===== src/rtl/iicmb_wb_regs.sv =====
`default_nettype none
// ============================================================================
// Module      : iicmb_wb_regs
// Description : Wishbone register front-end of the I2C multi-bus master.
//               Holds CSR/DPR/CMDR/FSMR, issues byte commands to the byte
//               FSM over valid/ready, handles Set Bus locally, drives irq_o.
// Revision    : 1.0 - initial release
// ============================================================================
module iicmb_wb_regs #(
    parameter int ADDR_WIDTH = 2,
    parameter int DATA_WIDTH = 8,
    parameter int NUM_BUSSES = 16
) (
    input  logic                  clk_i,
    input  logic                  rst_i,
    input  logic                  cyc_i,
    input  logic                  stb_i,
    input  logic                  we_i,
    input  logic [ADDR_WIDTH-1:0] adr_i,
    input  logic [DATA_WIDTH-1:0] dat_i,
    output logic [DATA_WIDTH-1:0] dat_o,
    output logic                  ack_o,
    output logic                  irq_o,
    output logic                  cmd_valid_o,
    output logic [2:0]            cmd_o,
    output logic [7:0]            wr_data_o,
    output logic [3:0]            bus_id_o,
    input  logic                  cmd_ready_i,
    input  logic                  done_i,
    input  logic [1:0]            done_status_i,
    input  logic [7:0]            rd_data_i,
    input  logic                  rd_valid_i,
    input  logic                  bus_busy_i,
    input  logic                  bus_cap_i,
    input  logic [7:0]            fsm_state_i
);

    localparam logic [ADDR_WIDTH-1:0] c_ADR_CSR  = ADDR_WIDTH'(0);
    localparam logic [ADDR_WIDTH-1:0] c_ADR_DPR  = ADDR_WIDTH'(1);
    localparam logic [ADDR_WIDTH-1:0] c_ADR_CMDR = ADDR_WIDTH'(2);
    localparam logic [2:0]            c_CMD_SETBUS = 3'b110;
    localparam logic [8:0]            c_NUM_BUSSES = 9'(NUM_BUSSES);

    typedef enum logic [1:0] {
        S_IDLE   = 2'd0,
        S_ISSUE  = 2'd1,
        S_WAIT   = 2'd2,
        S_SETBUS = 2'd3
    } state_t;

    state_t r_state;
    state_t w_state_nxt;

    logic                  r_ack;
    logic [DATA_WIDTH-1:0] r_dat;
    logic                  r_e;
    logic                  r_ie;
    logic [7:0]            r_wr_data;
    logic [7:0]            r_rd_data;
    logic [2:0]            r_cmd;
    logic [3:0]            r_bus_id;
    logic                  r_don;
    logic                  r_nak;
    logic                  r_al;
    logic                  r_err;
    logic                  r_irq_pend;
    logic                  r_irq;

    logic       w_acc;
    logic       w_wr;
    logic       w_rd;
    logic       w_csr_wr;
    logic       w_dpr_wr;
    logic       w_cmdr_wr;
    logic       w_cmdr_rd;
    logic       w_e_fall;
    logic       w_busy;
    logic       w_cmd_acc;
    logic       w_cmd_rej;
    logic       w_done;
    logic       w_setbus;
    logic       w_setbus_ok;
    logic       w_cmd_valid;
    logic [7:0] w_rdata;

    // A new access is accepted only while ack is low, so every access gets
    // exactly one ack pulse followed by at least one idle cycle.
    assign w_acc     = cyc_i & stb_i & ~r_ack;
    assign w_wr      = w_acc & we_i;
    assign w_rd      = w_acc & ~we_i;
    assign w_csr_wr  = w_wr & (adr_i == c_ADR_CSR);
    assign w_dpr_wr  = w_wr & (adr_i == c_ADR_DPR);
    assign w_cmdr_wr = w_wr & (adr_i == c_ADR_CMDR);
    assign w_cmdr_rd = w_rd & (adr_i == c_ADR_CMDR);
    assign w_e_fall  = w_csr_wr & r_e & ~dat_i[7];

    // Busy is judged on the state before any same-cycle completion, so a
    // CMDR write coinciding with done_i is still rejected.
    assign w_busy      = (r_state != S_IDLE);
    assign w_cmd_acc   = w_cmdr_wr & r_e & ~w_busy;
    assign w_cmd_rej   = w_cmdr_wr & r_e & w_busy;
    assign w_done      = done_i & (r_state == S_WAIT);
    assign w_setbus    = (r_state == S_SETBUS);
    assign w_setbus_ok = w_setbus & ({1'b0, r_wr_data} < c_NUM_BUSSES);

    // Command handshake state register.
    always_ff @(posedge clk_i or negedge rst_i) begin
        if (!rst_i) begin
            r_state <= S_IDLE;
        end else begin
            r_state <= w_state_nxt;
        end
    end

    // Next-state logic; disabling the core always returns to IDLE.
    always_comb begin
        w_state_nxt = r_state;
        w_cmd_valid = 1'b0;
        case (r_state)
            S_IDLE: begin
                if (w_cmd_acc) begin
                    w_state_nxt = (dat_i[2:0] == c_CMD_SETBUS) ? S_SETBUS : S_ISSUE;
                end
            end
            S_ISSUE: begin
                w_cmd_valid = 1'b1;
                if (cmd_ready_i) begin
                    w_state_nxt = S_WAIT;
                end
            end
            S_WAIT: begin
                if (done_i) begin
                    w_state_nxt = S_IDLE;
                end
            end
            S_SETBUS: begin
                w_state_nxt = S_IDLE;
            end
            default: begin
                w_state_nxt = S_IDLE;
            end
        endcase
        if (w_e_fall) begin
            w_state_nxt = S_IDLE;
            w_cmd_valid = (r_state == S_ISSUE);
        end
    end

    // Read-data multiplexer, sampled into dat_o at the accepting edge.
    always_comb begin
        w_rdata = 8'h00;
        case (adr_i)
            c_ADR_CSR:  w_rdata = {r_e, r_ie, bus_busy_i, bus_cap_i, r_bus_id};
            c_ADR_DPR:  w_rdata = r_rd_data;
            c_ADR_CMDR: w_rdata = {r_don, r_nak, r_al, r_err, 1'b0, r_cmd};
            default:    w_rdata = fsm_state_i;
        endcase
    end

    // Wishbone ack pulse and registered read data.
    always_ff @(posedge clk_i or negedge rst_i) begin
        if (!rst_i) begin
            r_ack <= 1'b0;
            r_dat <= '0;
        end else begin
            r_ack <= w_acc;
            if (w_rd) begin
                r_dat <= DATA_WIDTH'(w_rdata);
            end
        end
    end

    // Configuration and data registers; bus id and DPR survive a disable.
    always_ff @(posedge clk_i or negedge rst_i) begin
        if (!rst_i) begin
            r_e       <= 1'b0;
            r_ie      <= 1'b0;
            r_wr_data <= 8'h00;
            r_rd_data <= 8'h00;
            r_cmd     <= 3'd0;
            r_bus_id  <= 4'd0;
        end else begin
            if (w_csr_wr) begin
                r_e  <= dat_i[7];
                r_ie <= dat_i[6];
            end
            if (w_dpr_wr) begin
                r_wr_data <= dat_i[7:0];
            end
            if (rd_valid_i) begin
                r_rd_data <= rd_data_i;
            end
            if (w_cmd_acc) begin
                r_cmd <= dat_i[2:0];
            end
            if (w_setbus_ok) begin
                r_bus_id <= r_wr_data[3:0];
            end
        end
    end

    // Status bits and interrupt pending; later statements take priority,
    // so completions win over the clear caused by a CMDR read.
    always_ff @(posedge clk_i or negedge rst_i) begin
        if (!rst_i) begin
            r_don      <= 1'b0;
            r_nak      <= 1'b0;
            r_al       <= 1'b0;
            r_err      <= 1'b0;
            r_irq_pend <= 1'b0;
        end else if (w_e_fall) begin
            r_don      <= 1'b0;
            r_nak      <= 1'b0;
            r_al       <= 1'b0;
            r_err      <= 1'b0;
            r_irq_pend <= 1'b0;
        end else begin
            if (w_cmdr_rd) begin
                r_irq_pend <= 1'b0;
            end
            if (w_cmd_acc) begin
                r_don <= 1'b0;
                r_nak <= 1'b0;
                r_al  <= 1'b0;
                r_err <= 1'b0;
            end
            if (w_done) begin
                case (done_status_i)
                    2'd0:    r_don <= 1'b1;
                    2'd1:    r_nak <= 1'b1;
                    2'd2:    r_al  <= 1'b1;
                    default: r_err <= 1'b1;
                endcase
                r_irq_pend <= 1'b1;
            end
            if (w_cmd_rej) begin
                r_err      <= 1'b1;
                r_irq_pend <= 1'b1;
            end
            if (w_setbus) begin
                if (w_setbus_ok) begin
                    r_don <= 1'b1;
                end else begin
                    r_err <= 1'b1;
                end
                r_irq_pend <= 1'b1;
            end
        end
    end

    // Registered interrupt level.
    always_ff @(posedge clk_i or negedge rst_i) begin
        if (!rst_i) begin
            r_irq <= 1'b0;
        end else begin
            r_irq <= r_e & r_ie & r_irq_pend;
        end
    end

    assign dat_o       = r_dat;
    assign ack_o       = r_ack;
    assign irq_o       = r_irq;
    assign cmd_valid_o = w_cmd_valid & ~w_e_fall | (r_state == S_ISSUE) & ~w_e_fall;
    assign cmd_o       = r_cmd;
    assign wr_data_o   = r_wr_data;
    assign bus_id_o    = r_bus_id;

endmodule
`default_nettype wire


===== config.mk =====
export PLATFORM = ihp-sg13g2
export DESIGN_NAME = iicmb_wb_regs
export DESIGN_NICKNAME = d
export VERILOG_FILES = /design/src/rtl/iicmb_wb_regs.sv
export SDC_FILE = /design/constraint.sdc
export NUM_CORES = 1
export LEC_CHECK = 0
export ABC_AREA = 1
export BUFFER_PORTS_ARGS = -buffer_cell sg13g2_buf_2
export CAP_MARGIN = 20
export CORE_MARGIN = 18
export CORE_UTILIZATION = 45
export CTS_CLUSTER_SIZE = 8
export DETAILED_ROUTE_END_ITERATION = 10
export PLACE_DENSITY = 0.72
export SETUP_SLACK_MARGIN = 0.3
export SYNTH_ARGS = -nofsm -noshare
export SYNTH_HDL_FRONTEND = slang
export SYNTH_SLANG_ARGS = --single-unit

===== constraint.sdc =====
create_clock -name clk_i -period 1.4 [get_ports clk_i]
set_clock_uncertainty 0.2 [all_clocks]
set_input_delay 0.28 -clock clk_i [delete_from_list [all_inputs] [get_ports clk_i]]
set_output_delay 0.28 -clock clk_i [all_outputs]
set_load 0.1 [all_outputs]

Word-level counts from Yosys, hierarchy flattened --
Index checks and enable logic that the tools add are counted.
Storage, ports and cells: memories kept 0, latch bits 0, input bits 38, register bits 42, memory bits (read-only) 0, memory bits (writable) 0, word-level logic and storage cells 94
Operators by class: $lt $le $gt $ge 1, mux-type cells 35, equal/unequal tests 11, div/mod/pow operators 0, bitwise gates (word level) 25, $add $sub $neg 0, multiply operators 0, shifts and indexed selects 0, reduce and logical (&&, ||, !) cells 7
Operators by type and width (number):
- 1-bit two-way mux | 28
- 8-bit one-hot mux with 3 select lines | 1
- 1-bit bitwise AND | 19
- 2-bit two-way mux | 5
- 3-bit inequality test, second input constant | 3
- 2-bit == test, second input constant | 4
- 8-bit by 5-bit < comparator with 1-bit output, second input constant | 1
- 2-bit one-hot mux with 4 select lines | 1
- 2-bit by 1-bit == test with 1-bit output, second input constant | 3
- 2-bit zero test | 3
- 1-bit NOT | 5
- 5-bit nonzero test | 1
- 3-bit == test, second input constant | 1
- 3-bit AND reduction | 1
- 3-bit OR reduction | 1
- 2-bit nonzero test | 1
- 1-bit OR | 1

Longest topological paths before layout --
Gate-level depths: netlist of the first run.
word-level depth 13, mapped depth 9, mapped depth without buffers 9

Worst setup path after synthesis of the first run --
Ideal clock, no wire load.
kind reg-to-reg, from reg r_ack, in the netlist ack_o, to reg r_state[1], clock period less this slack 1.597 ns, path buffers 0, setup slack -0.197 ns, arrival time 1.268 ns, data required time 1.071 ns, stages on the path, launching flop included 7, setup time 0.129 ns, path through dfrbpq_1 > nor3_2 > nand2_2 > nand2_1 > inv_1 > nor2_1 > o21ai_1
On the way: word-level cells in the longest chain between the ends 8, elaborated cells on any way between the ends 14, those cells by class eq/ne: 3; mux: 1; bitwise: 9; reduce/logical: 1
Ends and longest elaborated chain:
- from (decl) | RTL line 54 | logic r_ack;
- from (signal assigned) | RTL line 166 | r_ack <= w_acc;
- 1-bit NOT (*) | RTL line 88 | assign w_acc = cyc_i & stb_i & ~r_ack;
- 1-bit bitwise AND (*) | RTL line 88
- 1-bit bitwise AND (*) | RTL line 89 | assign w_wr = w_acc & we_i;
- 1-bit bitwise AND (on tied branches) | RTL line 91, 93
- 1-bit bitwise AND (on tied branches) (2 in series) | RTL line 95, 100
- 3-bit inequality test (no source line)
- 3-bit AND reduction (no source line)
- to (signal assigned) | RTL line 111 | r_state <= w_state_nxt;
- to (decl) | RTL line 51 | state_t r_state;
Mark *: on every way between the ends. The rest lies on a longest branch, timed or not. A chain may end at the register's enable or synchronous reset.

Final worst setup path of the first run --
from in cyc_i, to reg r_irq_pend
On the way: word-level cells in the longest chain between the ends 9, elaborated cells on any way between the ends 15, those cells by class mux: 3; bitwise: 11; reduce/logical: 1
Ends and longest elaborated chain:
- from (decl) | RTL line 16 | input logic cyc_i,
- 1-bit bitwise AND (*) (2 in series) | RTL line 88
- 1-bit bitwise AND | RTL line 89
- 1-bit bitwise AND | RTL line 93 | assign w_cmdr_wr = w_wr & (adr_i == c_ADR_CMDR);
- 1-bit bitwise AND (2 in series) | RTL line 101 | assign w_cmd_rej = w_cmdr_wr & r_e & w_busy;
- 1-bit two-way mux | RTL line 236 | if (w_cmd_rej) begin
- 1-bit two-way mux | RTL line 240 | if (w_setbus) begin
- 1-bit two-way mux | RTL line 211 | end else if (w_e_fall) begin
- to (signal assigned) | RTL line 210 | r_irq_pend <= 1'b0;
- to (signal assigned) | RTL line 216 | r_irq_pend <= 1'b0;
- to (signal assigned) | RTL line 238 | r_irq_pend <= 1'b1;
- to (decl) | RTL line 66 | logic r_irq_pend;
Marks and branches as above.

==> metrics.yaml, run 1 <==
well_tap_count: 0
die_footprint_mm2: 0.0155
grt_use_total: 0.0714
insertion_delay_ns: 0.23
final-instance-count-excl-fill: 311
pin_count_of_the_biggest_net_entering_global_routing: 9
synth.yosys.seq_area_share: 0.583
total_leakage_power_nw: 199
port_buffers: 63
finalSetupTns_ns: 0
tritoncts.num_buffers: 9
vias_in_the_first_global_route: 1833
cell_total_after_placement: 274
final-hold-violation-count: 0
drc_errors: 0
ctsLongestPathBuffers: 2
critical_path.endpoint_type: "register"
timing_max_transition_violations_final: 0
crit_slowest_cell: "sg13g2_nor3_2"
maxCapViolCount: 0
drt.antenna.violating_nets: 0
wl_metal3_um: 3400
row_count: 23
max_slew_margin: 0.927
max_stage_delay_ns: 0.16
floorplan.initialDensity: 0.460
cts-root-buf: "sg13g2_buf_4"
timing.fmax_mhz: 743
drt-wirelength-per-cell_um: 26.7
crit_path_max_fanout: 3
routabilityCongestion: 0.510
synth_seq_cells: 42
detail_route.wirelength_um: 8300
dr_total_vias: 1763
path_cells: "buf_2, nand2_2, nor3_2, buf_1, buf_1, buf_2, nand2_2, inv_2, buf_1, nand2_2, nand2_1, nor3_1, nor2_2"
detail_route.first_pass.iterations: 4
max_slew.worst_pin.slew_ns: 0.183
cts_hold_repair.buffers: 0
post_layout_min_period_ns: 1.35
metal4RoutedLength_um: 232
antenna_found_initial: 0
numClockSinks: 42
synthesis.instances: 194
tritoncts: "done"
rsz0062_at_grt: "yes"
most_common_library_cell_in_the_layout_ignoring_fill_and_taps: "sg13g2_buf_2"
wl_metal2_um: 4670
layout.filler_cells: 352
flow.area_growth_from_synthesis_pct: 51.7
core_region_area_mm2: 0.00768
crit_type: "primary input to register"
htreeDepth: 3
worst_ep_arrival_time_ns: 1.25
clkSlewWorstSetupHoldPaths_ns: 0.05
vdd_drop_max_uv: 7130
hold_path.class: "primary input to register"
post-route-cell-area_mm2: 0.00536
period_share: 0.961
floorplan.io_pins: 64
multiInputGateArea_mm2: 0.00146
power-per-cell-area_mw_per_mm2: 644
drive_above_1_share: 0.492
startpoint_type: "primary input"
synthesis.area_per_instance_um2: 18.2
die_h_um: 125
drtIter0Drc: 81
outcome: "finished, final reports clean"
viasPerCell: 5.67
timing.critical_path.required_ns: 1.30
detailed_place_hpwl_um: 5810
synth_nets: 232
grt_remaining_overflow: 0
fin_total_pwr_mw: 3.45
netlist-cell-type-count: 24
post_synth_instance_area_mm2: 0.00353
register_area_mm2: 0.00209
mostFrequentLayoutCells: "45 x sg13g2_buf_2, 32 x sg13g2_buf_8, 25 x sg13g2_dfrbpq_1"
report.final.setup_viol: 0
placed_area_mm2: 0.00436
die_w_um: 125
antenna_cells_inserted: 0
grt_first_pass_wirelength_um: 12200
synth.yosys.warnings: 1
finalNetCount: 344
number_of_max_fanout_violations_in_the_final_report: 0
-- final cells by class --
cell class | count | share of cell area
timing repair buffer | 105 | 0.286
multi-input combinational | 131 | 0.272
inverter | 17 | 0.0207
clock buffer | 10 | 0.0257
sequential | 42 | 0.390
clock inverter | 6 | 0.00610
-- critical path, delay by kind of cell --
kind                   cells  cell delay [ns]
buffers and inverters      6             0.46
AND/OR/NAND/NOR            7             0.51
-- per-stage QoR --
stage / util / setup WS, ns / hold WS (ns)
2_1_floorplan: - / 0.168 / 0.0678
3_3_place_gp: 0.567 / 0.0579 / 0.0793
3_5_place_dp: 0.567 / 0.0485 / 0.0855
4_1_cts: 0.653 / 0.112 / 0.0329
5_1_grt: 0.698 / 0.0180 / 0.0252
6_report: 0.698 / 0.0543 / 0.0389
-- flip-flops by register name, summed over array words and instances, names as in the netlist, 2 cells and up --
| signal | cells |
|---|---|
| cmd_o | 3 |
| bus_id_o | 4 |
| dat_o | 8 |
| wr_data_o | 8 |
| r_rd_data | 8 |
| r_state | 2 |
-- worst paths after layout --
| kind | end | startpoint | cells past startpoint | slack, ns |
|---|---|---|---|---|
| setup reg to reg | r_irq_pend$_DFFE_PN0P_ | ack_o$_DFF_PN0_ | 11 | 0.07 |
| min in group asynchronous | ack_o$_DFF_PN0_ | rst_i | 1 | 0.10 |
| setup / recovery | r_irq_pend$_DFFE_PN0P_ | cyc_i | 13 | 0.05 |
| hold / removal | wr_data_o[3]$_DFFE_PN0P_ | dat_i[3] | 2 | 0.04 |
| max in group asynchronous | cmd_o[1]$_DFFE_PN0P_ | rst_i | 3 | 0.58 |
| hold reg to reg | r_don$_DFF_PN0_ | r_don$_DFF_PN0_ | 2 | 0.11 |
-- power breakdown --
group	total [mW]	internal (mW)	switching (mW)
combinational	0.956	0.392	0.563
sequential	1.96	1.85	0.106
clock	0.538	0.257	0.280
total	3.45	2.50	0.950
-- metal layers --
metal	GRT usage	part of all wire	vias up
Metal5	0	0	-
Metal4	0.00182	0.028	0
Metal3	0.107	0.41	47
Metal2	0.187	0.56	789
Metal1	-	-	927
-- cells by family after synthesis --
| kind of cell | synth area share |
|---|---|
| multiplexers | 0.0822 |
| AO/OA/AOI/OAI | 0.105 |
| flip-flops | 0.583 |
| AND/OR/NAND/NOR | 0.190 |
| buffers and inverters | 0.0396 |
-- cells in the mapped netlist (all sizes together) --
master	n	area, um2
a21oi	13	118
a221oi	1	14.5
a22oi	12	130
and2	6	54.4
and3	2	25.4
buf	4	45.4
dfrbpq	42	2060
inv	17	94.3
mux2	16	290
nand2	36	283
nand3	7	63.5
nand4	1	10.9
nor2	15	120
nor2b	5	52.6
nor3	4	50.8
nor4	1	10.9
o21ai	12	109
-- repair_timing --
item	CTS	global route
setup endpoints to repair	38	55
setup buffers	15	6
pin swaps	13	12
hold endpoints to repair	0	0
resized for setup	56	48
Note: power is estimated with default switching activity, not from simulation.
==> run 2: changes to the inputs <==
--- a/config.mk
+++ b/config.mk
@@ -8,6 +8,7 @@
 export ABC_AREA = 1
 export BUFFER_PORTS_ARGS = -buffer_cell sg13g2_buf_2
 export CAP_MARGIN = 20
+export CORE_ASPECT_RATIO = 0.9
 export CORE_MARGIN = 18
 export CORE_UTILIZATION = 45
 export CTS_CLUSTER_SIZE = 8
==> run 2 against run 1 <==
Compared with the run above: die area about the same; core utilization up 1.8 points; sequential power about the same; clock-buffer cell count unchanged; worst hold slack worse by 0.0021 ns; sequential share of layout area up 0.56 points; non-clock buffer count down 5; largest power group unchanged.
==> metrics.yaml, run 2 (synthesis gave the netlist of run 1 again) <==
post-route-worst-setup-slack_ns: 0.108  # +0.0540 ns
grt_use_total: 0.0696  # -0.00181
drt.antenna.violating_nets: 0  # unchanged
timing.fmax_mhz: 774  # +4.2%
clkSlewWorstSetupHoldPaths_ns: 0.05  # about the same
numClockSinks: 42  # unchanged
finalNetCount: 339  # -1.5%
pin_count_of_the_biggest_net_entering_global_routing: 9  # unchanged
detailed_place_hpwl_um: 5890  # +1.2%
fin_total_pwr_mw: 3.45  # about the same
routabilityCongestion: 0.508  # -0.37%
timing.reg2reg.setup_slack_ns: 0.16  # +0.09 ns
crit-reg2reg-capture: "wr_data_o[7]$_DFFE_PN0P_"
cts_hold_repair.buffers: 0  # unchanged
antenna_cells_inserted: 0  # unchanged
die_w_um: 129  # +3.8%
dpl_worst_slack_ns: 0.0490  # +0.000496 ns
worstSetupEndpoint: "cmd_valid_o"
grt_remaining_overflow: 0  # unchanged
row_count: 21  # -8.7%
detail_route.first_pass.iterations: 4  # unchanged
most_common_library_cell_in_the_layout_ignoring_fill_and_taps: "sg13g2_buf_2"
switching_part_of_the_total: 0.276  # +0.000903
seq_power_share: 0.567  # about the same
power-per-cell-area_mw_per_mm2: 653  # +1.3%
timing_max_transition_violations_final: 0  # unchanged
cts-root-buf: "sg13g2_buf_4"
rsz0062_at_grt: "yes"
port_buffers: 63  # unchanged
dr_total_vias: 1700  # -3.6%
drt-wirelength-per-cell_um: 26.7  # +0.10%
hold_path.class: "primary input to register"
post_layout_min_period_ns: 1.29  # -0.0540 ns
hold_path_startpoint: "dat_i[5]"
p_clk_frac: 0.158  # +0.002
well_tap_count: 0  # unchanged
floorplan.initialDensity: 0.478  # +0.0178
drc_errors: 0  # unchanged
finish.utilization: 0.716  # +0.0180
critical_path.reg2reg.startpoint: "ack_o$_DFF_PN0_"
flow.area_growth_from_synthesis_pct: 49.8
startpoint_type: "primary input"
mostFrequentLayoutCells: "41 x sg13g2_buf_2, 32 x sg13g2_buf_8, 23 x sg13g2_buf_1, 23 x sg13g2_dfrbpq_1, 20 x sg13g2_inv_1"
rr_worst_depth: 7  # -4
power_report.internal_total_mw: 2.50  # about the same
worst_ep_arrival_time_ns: 0.81  # -0.44 ns
crit_path_max_fanout: 4  # +1
htreeDepth: 3  # unchanged
outcome: "finished, final reports clean"
drtIter0Drc: 98  # +21%
vias_in_the_first_global_route: 1803  # -1.6%
cp-startpoint: "adr_i[1]"
detail_route.wirelength_um: 8180  # -1.5%
vdd_drop_max_uv: 4980  # -30%
ctsLongestPathBuffers: 2  # unchanged
grt_first_pass_wirelength_um: 11700  # -3.7%
antenna_found_initial: 0  # unchanged
maxCapViolCount: 0  # unchanged
die_h_um: 120  # -3.6%
insertion_delay_ns: 0.23  # about the same
switchingPower_uw: 954  # +0.38%
power.share.combinational: 0.274  # -0.003
finalSetupTns_ns: 0  # unchanged
number_of_max_fanout_violations_in_the_final_report: 0  # unchanged
max_slew_margin: 0.904  # -0.0225
tritoncts: "done"
multiInputGateArea_mm2: 0.00144  # -1.2%
drive_above_1_share: 0.477  # -0.0148
max_slew.worst_pin.slew_ns: 0.240  # +0.0565 ns
report.final.setup_viol: 0  # unchanged
total_leakage_power_nw: 185  # -7.0%
final-hold-violation-count: 0  # unchanged
core_region_area_mm2: 0.00739  # -3.7%
die_footprint_mm2: 0.0155  # about the same
layout.filler_cells: 328  # -6.8%
crit_type: "primary input to primary output"
hold_path_depth: 2  # unchanged
timing.critical_path.required_ns: 0.92  # -0.38 ns
tritoncts.num_buffers: 9  # unchanged
floorplan.io_pins: 64  # unchanged
viasPerCell: 5.56  # -2.0%
register_area_mm2: 0.00209  # +0.17%
critical_path.endpoint_type: "primary output"
period_share: 0.923  # -0.0386
[run 2: changes by cell type in the layout (fill, tap and decap cells not counted), sizes merged]
cell,before,now
buf,115,110
[run 2: how the worst min path moves through the flow]
stage,end
floorplan,irq_o$_DFF_PN0_
global placement,ack_o$_DFF_PN0_
detailed placement,irq_o$_DFF_PN0_
CTS,ack_o$_DFF_PN0_
global route,wr_data_o[4]$_DFFE_PN0P_
finish,wr_data_o[5]$_DFFE_PN0P_
[run 2: critical path, stage by stage]
cell,delay (ns)
sg13g2_buf_2,0.08
sg13g2_nor2_2,0.07
sg13g2_nand2_2,0.06
sg13g2_nor2b_2,0.06
sg13g2_nand2_2,0.07
sg13g2_nand2_2,0.07
sg13g2_inv_8,0.03
sg13g2_buf_16,0.08
[run 2: what timing repair did]
item                       in CTS  in global routing
setup endpoints to repair      36                 51
gates resized for setup        50                 48
pin swaps                       7                  5
setup buffers                   8                 12
[run 2: per-stage QoR]
step                      area (um2)  hold slack, ns  std cells
after floorplan                 3630          0.0678        194
after global placement          4300          0.0809        270
after detailed placement        4300          0.0845        270
after CTS                       4900          0.0267        294
after global routing            5290          0.0214        306
final                           5290          0.0369        306
[run 2: cell type report]
type | count | area share
inverters | 17 | 0.0206
flip-flops and latches | 42 | 0.395
repair buffers | 100 | 0.280
multi-input cells | 131 | 0.272
clock inverters | 6 | 0.00617
clock buffers | 10 | 0.0261
[run 2: power by group through the flow]
stage / registers, mW / clock network, mW / logic, mW
after global routing: 1.97 / 0.603 / 0.991
after floorplan: 2.31 / 0 / 0.161
final: 1.96 / 0.547 / 0.947
after CTS: 1.93 / 0.547 / 0.853
after detailed placement: 1.94 / 0 / 0.734
after global placement: 1.94 / 0 / 0.727
[run 2: routing by layer]
metal | track usage | vias up | wire length (um)
Metal4 | 0 | 0 | 88
Metal1 | - | 916 | -
Metal5 | 0 | - | 0
Metal3 | 0.123 | 20 | 3880
Metal2 | 0.159 | 764 | 4210
==> run 3: changes to the inputs <==
==> constraint.sdc (replaced) <==
create_clock -name clk_i -period 1.4 [get_ports clk_i]
set_clock_uncertainty 0.2 [all_clocks]
set_input_delay 0.07 -clock clk_i [delete_from_list [all_inputs] [get_ports clk_i]]
set_output_delay 0.07 -clock clk_i [all_outputs]
set_load 0.1 [all_outputs]
==> run 3 against run 2 <==
Compared with the run above: maximum frequency rose by 13%; core utilization rose by 1.8 points; register-to-register slack improved by 0.098 ns; final area rose by 2.5%; routed wire length rose by 10%; global-route usage rose by 0.86 points; die area did not move; critical path type is now register to register; largest cell class unchanged.
==> metrics.yaml, run 3 (synthesis gave the netlist of run 1 again) <==
timing.fmax_mhz: 876  # +13%
antenna_found_initial: 0  # unchanged
max_slew_margin: 0.902  # -0.00247
flow.area_growth_from_synthesis_pct: 53.6
period_share: 0.816  # -0.107
clkSlewWorstSetupHoldPaths_ns: 0.04  # about the same
routabilityCongestion: 0.518  # +2.1%
crit_path_max_fanout: 8  # +4
mostFrequentLayoutCells: "66 x sg13g2_buf_2, 44 x sg13g2_dlygate4sd3_1, 36 x sg13g2_dfrbpq_1"
layout.filler_cells: 311  # -5.2%
grt_first_pass_wirelength_um: 12900  # +10%
floorplan.io_pins: 64  # unchanged
rr_worst_depth: 7  # unchanged
post_layout_min_period_ns: 1.14  # -0.150 ns
most_common_library_cell_in_the_layout_ignoring_fill_and_taps: "sg13g2_buf_2"
vdd_drop_max_uv: 7850  # +58%
core_region_area_mm2: 0.00739  # unchanged
antenna_cells_inserted: 0  # unchanged
viasPerCell: 5.63  # +1.4%
numClockSinks: 42  # unchanged
finalSetupTns_ns: 0  # unchanged
timing.critical_path.required_ns: 1.31  # +0.39 ns
multiInputGateArea_mm2: 0.00142  # -1.3%
vias_in_the_first_global_route: 1991  # +10%
tritoncts: "done"
die_w_um: 129  # unchanged
ctsLongestPathBuffers: 2  # unchanged
max_slew.worst_pin.slew_ns: 0.246  # +0.00620 ns
drtIter0Drc: 99  # +1.0%
port_buffers: 63  # unchanged
drt-wirelength-per-cell_um: 26.4  # -1.1%
path_cells: "nor3_2, buf_1, nand2_2, inv_2, nand2_2, buf_8, o21ai_1"
die_footprint_mm2: 0.0155  # unchanged
timing_max_transition_violations_final: 0  # unchanged
detail_route.wirelength_um: 9040  # +10%
drive_above_1_share: 0.354  # -0.123
cts-root-buf: "sg13g2_buf_4"
crit_path_frequent_cell: "sg13g2_nand2_2"
post-route-worst-setup-slack_ns: 0.258  # +0.150 ns
timing.reg2reg.setup_slack_ns: 0.26  # +0.10 ns
grt_use_total: 0.0782  # +0.00859
finalNetCount: 376  # +11%
critical_path.reg2reg.startpoint: "ack_o$_DFF_PN0_"
number_of_max_fanout_violations_in_the_final_report: 0  # unchanged
floorplan.initialDensity: 0.478  # unchanged
row_count: 21  # unchanged
htreeDepth: 3  # unchanged
worst_ep_arrival_time_ns: 1.05  # +0.24 ns
drc_errors: 0  # unchanged
worstSetupEndpoint: "cmd_o[1]$_DFFE_PN0P_"
startpoint_type: "register"
crit_type: "register to register"
tritoncts.num_buffers: 9  # unchanged
drt.antenna.violating_nets: 0  # unchanged
cp-startpoint: "ack_o$_DFF_PN0_"
grt_remaining_overflow: 0  # unchanged
hold_path.class: "primary input to register"
fin_total_pwr_mw: 3.32  # -3.8%
pin_count_of_the_biggest_net_entering_global_routing: 9  # unchanged
critical_path.endpoint_type: "register"
detailed_place_hpwl_um: 5700  # -3.2%
total_leakage_power_nw: 175  # -5.3%
crit_slowest_cell: "sg13g2_dfrbpq_2"
rsz0062_at_grt: "yes"
dpl_worst_slack_ns: 0.213  # +0.164 ns
register_area_mm2: 0.00207  # -1.1%
die_h_um: 120  # unchanged
max_stage_delay_ns: 0.19  # +0.11 ns
final-hold-violation-count: 0  # unchanged
outcome: "finished, final reports clean"
report.final.setup_viol: 0  # unchanged
crit-reg2reg-capture: "cmd_o[1]$_DFFE_PN0P_"
detail_route.first_pass.iterations: 6  # +2
insertion_delay_ns: 0.24  # about the same
dr_total_vias: 1926  # +13%
maxCapViolCount: 0  # unchanged
power-per-cell-area_mw_per_mm2: 612  # -6.2%
well_tap_count: 0  # unchanged
==> run 3: repair_timing <==
action                                  CTS  global route
setup buffers                            13             5
pin swaps                                 7             3
hold endpoints to repair                 40             3
resized for setup                         7            12
endpoints found under the setup margin   16            26
hold buffers                             41             4
==> run 3: cell type report <==
| type | instances | area share |
|---|---|---|
| clock inverter | 6 | 0.00602 |
| clock buffer | 9 | 0.0241 |
| timing repair buffer | 137 | 0.307 |
| multi-input combinational | 131 | 0.262 |
| sequential | 42 | 0.381 |
| inverter | 17 | 0.0197 |
==> run 3: worst max-delay path: cells and delay by family (launching register included) <==
kind	cells	cell delay (ns)
compound gates	1	0.08
buf+inv	3	0.27
flops	1	0.19
simple gates	3	0.27
==> run 3: routing by layer <==
metal / wire length, um / GRT usage / vias up
Metal3: 4110 / 0.132 / 52
Metal1: - / - / 987
Metal2: 4670 / 0.183 / 887
Metal4: 257 / 0.00363 / 0
Metal5: 0 / 0 / -
==> run 3: where the power goes <==
group	internal (mW)	switching [mW]	total, mW
sequential	1.84	0.0825	1.92
clock	0.249	0.290	0.539
combinational	0.288	0.569	0.857
==> run 3: how the worst min path moves through the flow <==
| stage | start | cells after the start | slack [ns] | end |
|---|---|---|---|---|
| global placement | cyc_i | 3 | 0.06 | ack_o$_DFF_PN0_ |
| floorplan | rst_i | 0 | -0.03 | bus_id_o[0]$_DFFE_PN0P_ |
| finish | adr_i[1] | 5 | 0.03 | wr_data_o[1]$_DFFE_PN0P_ |
| detailed placement | rd_data_i[1] | 2 | 0.06 | r_rd_data[1]$_DFFE_PN0P_ |
| global route | adr_i[1] | 5 | 0.03 | wr_data_o[2]$_DFFE_PN0P_ |
| CTS | we_i | 5 | -0.08 | dat_o[6]$_DFFE_PN0P_ |
==> run 3: metrics by stage <==
stage / cells / hold WS [ns] / instance area (um2) / utilization
finish: 342 / 0.0287 / 5430 / 0.734
global route: 342 / 0.0264 / 5430 / 0.734
CTS: 334 / -0.0785 / 5250 / 0.710
detailed placement: 265 / 0.0600 / 4240 / 0.573
global placement: 265 / 0.0578 / 4240 / 0.573
floorplan: 194 / -0.0330 / 3630 / -
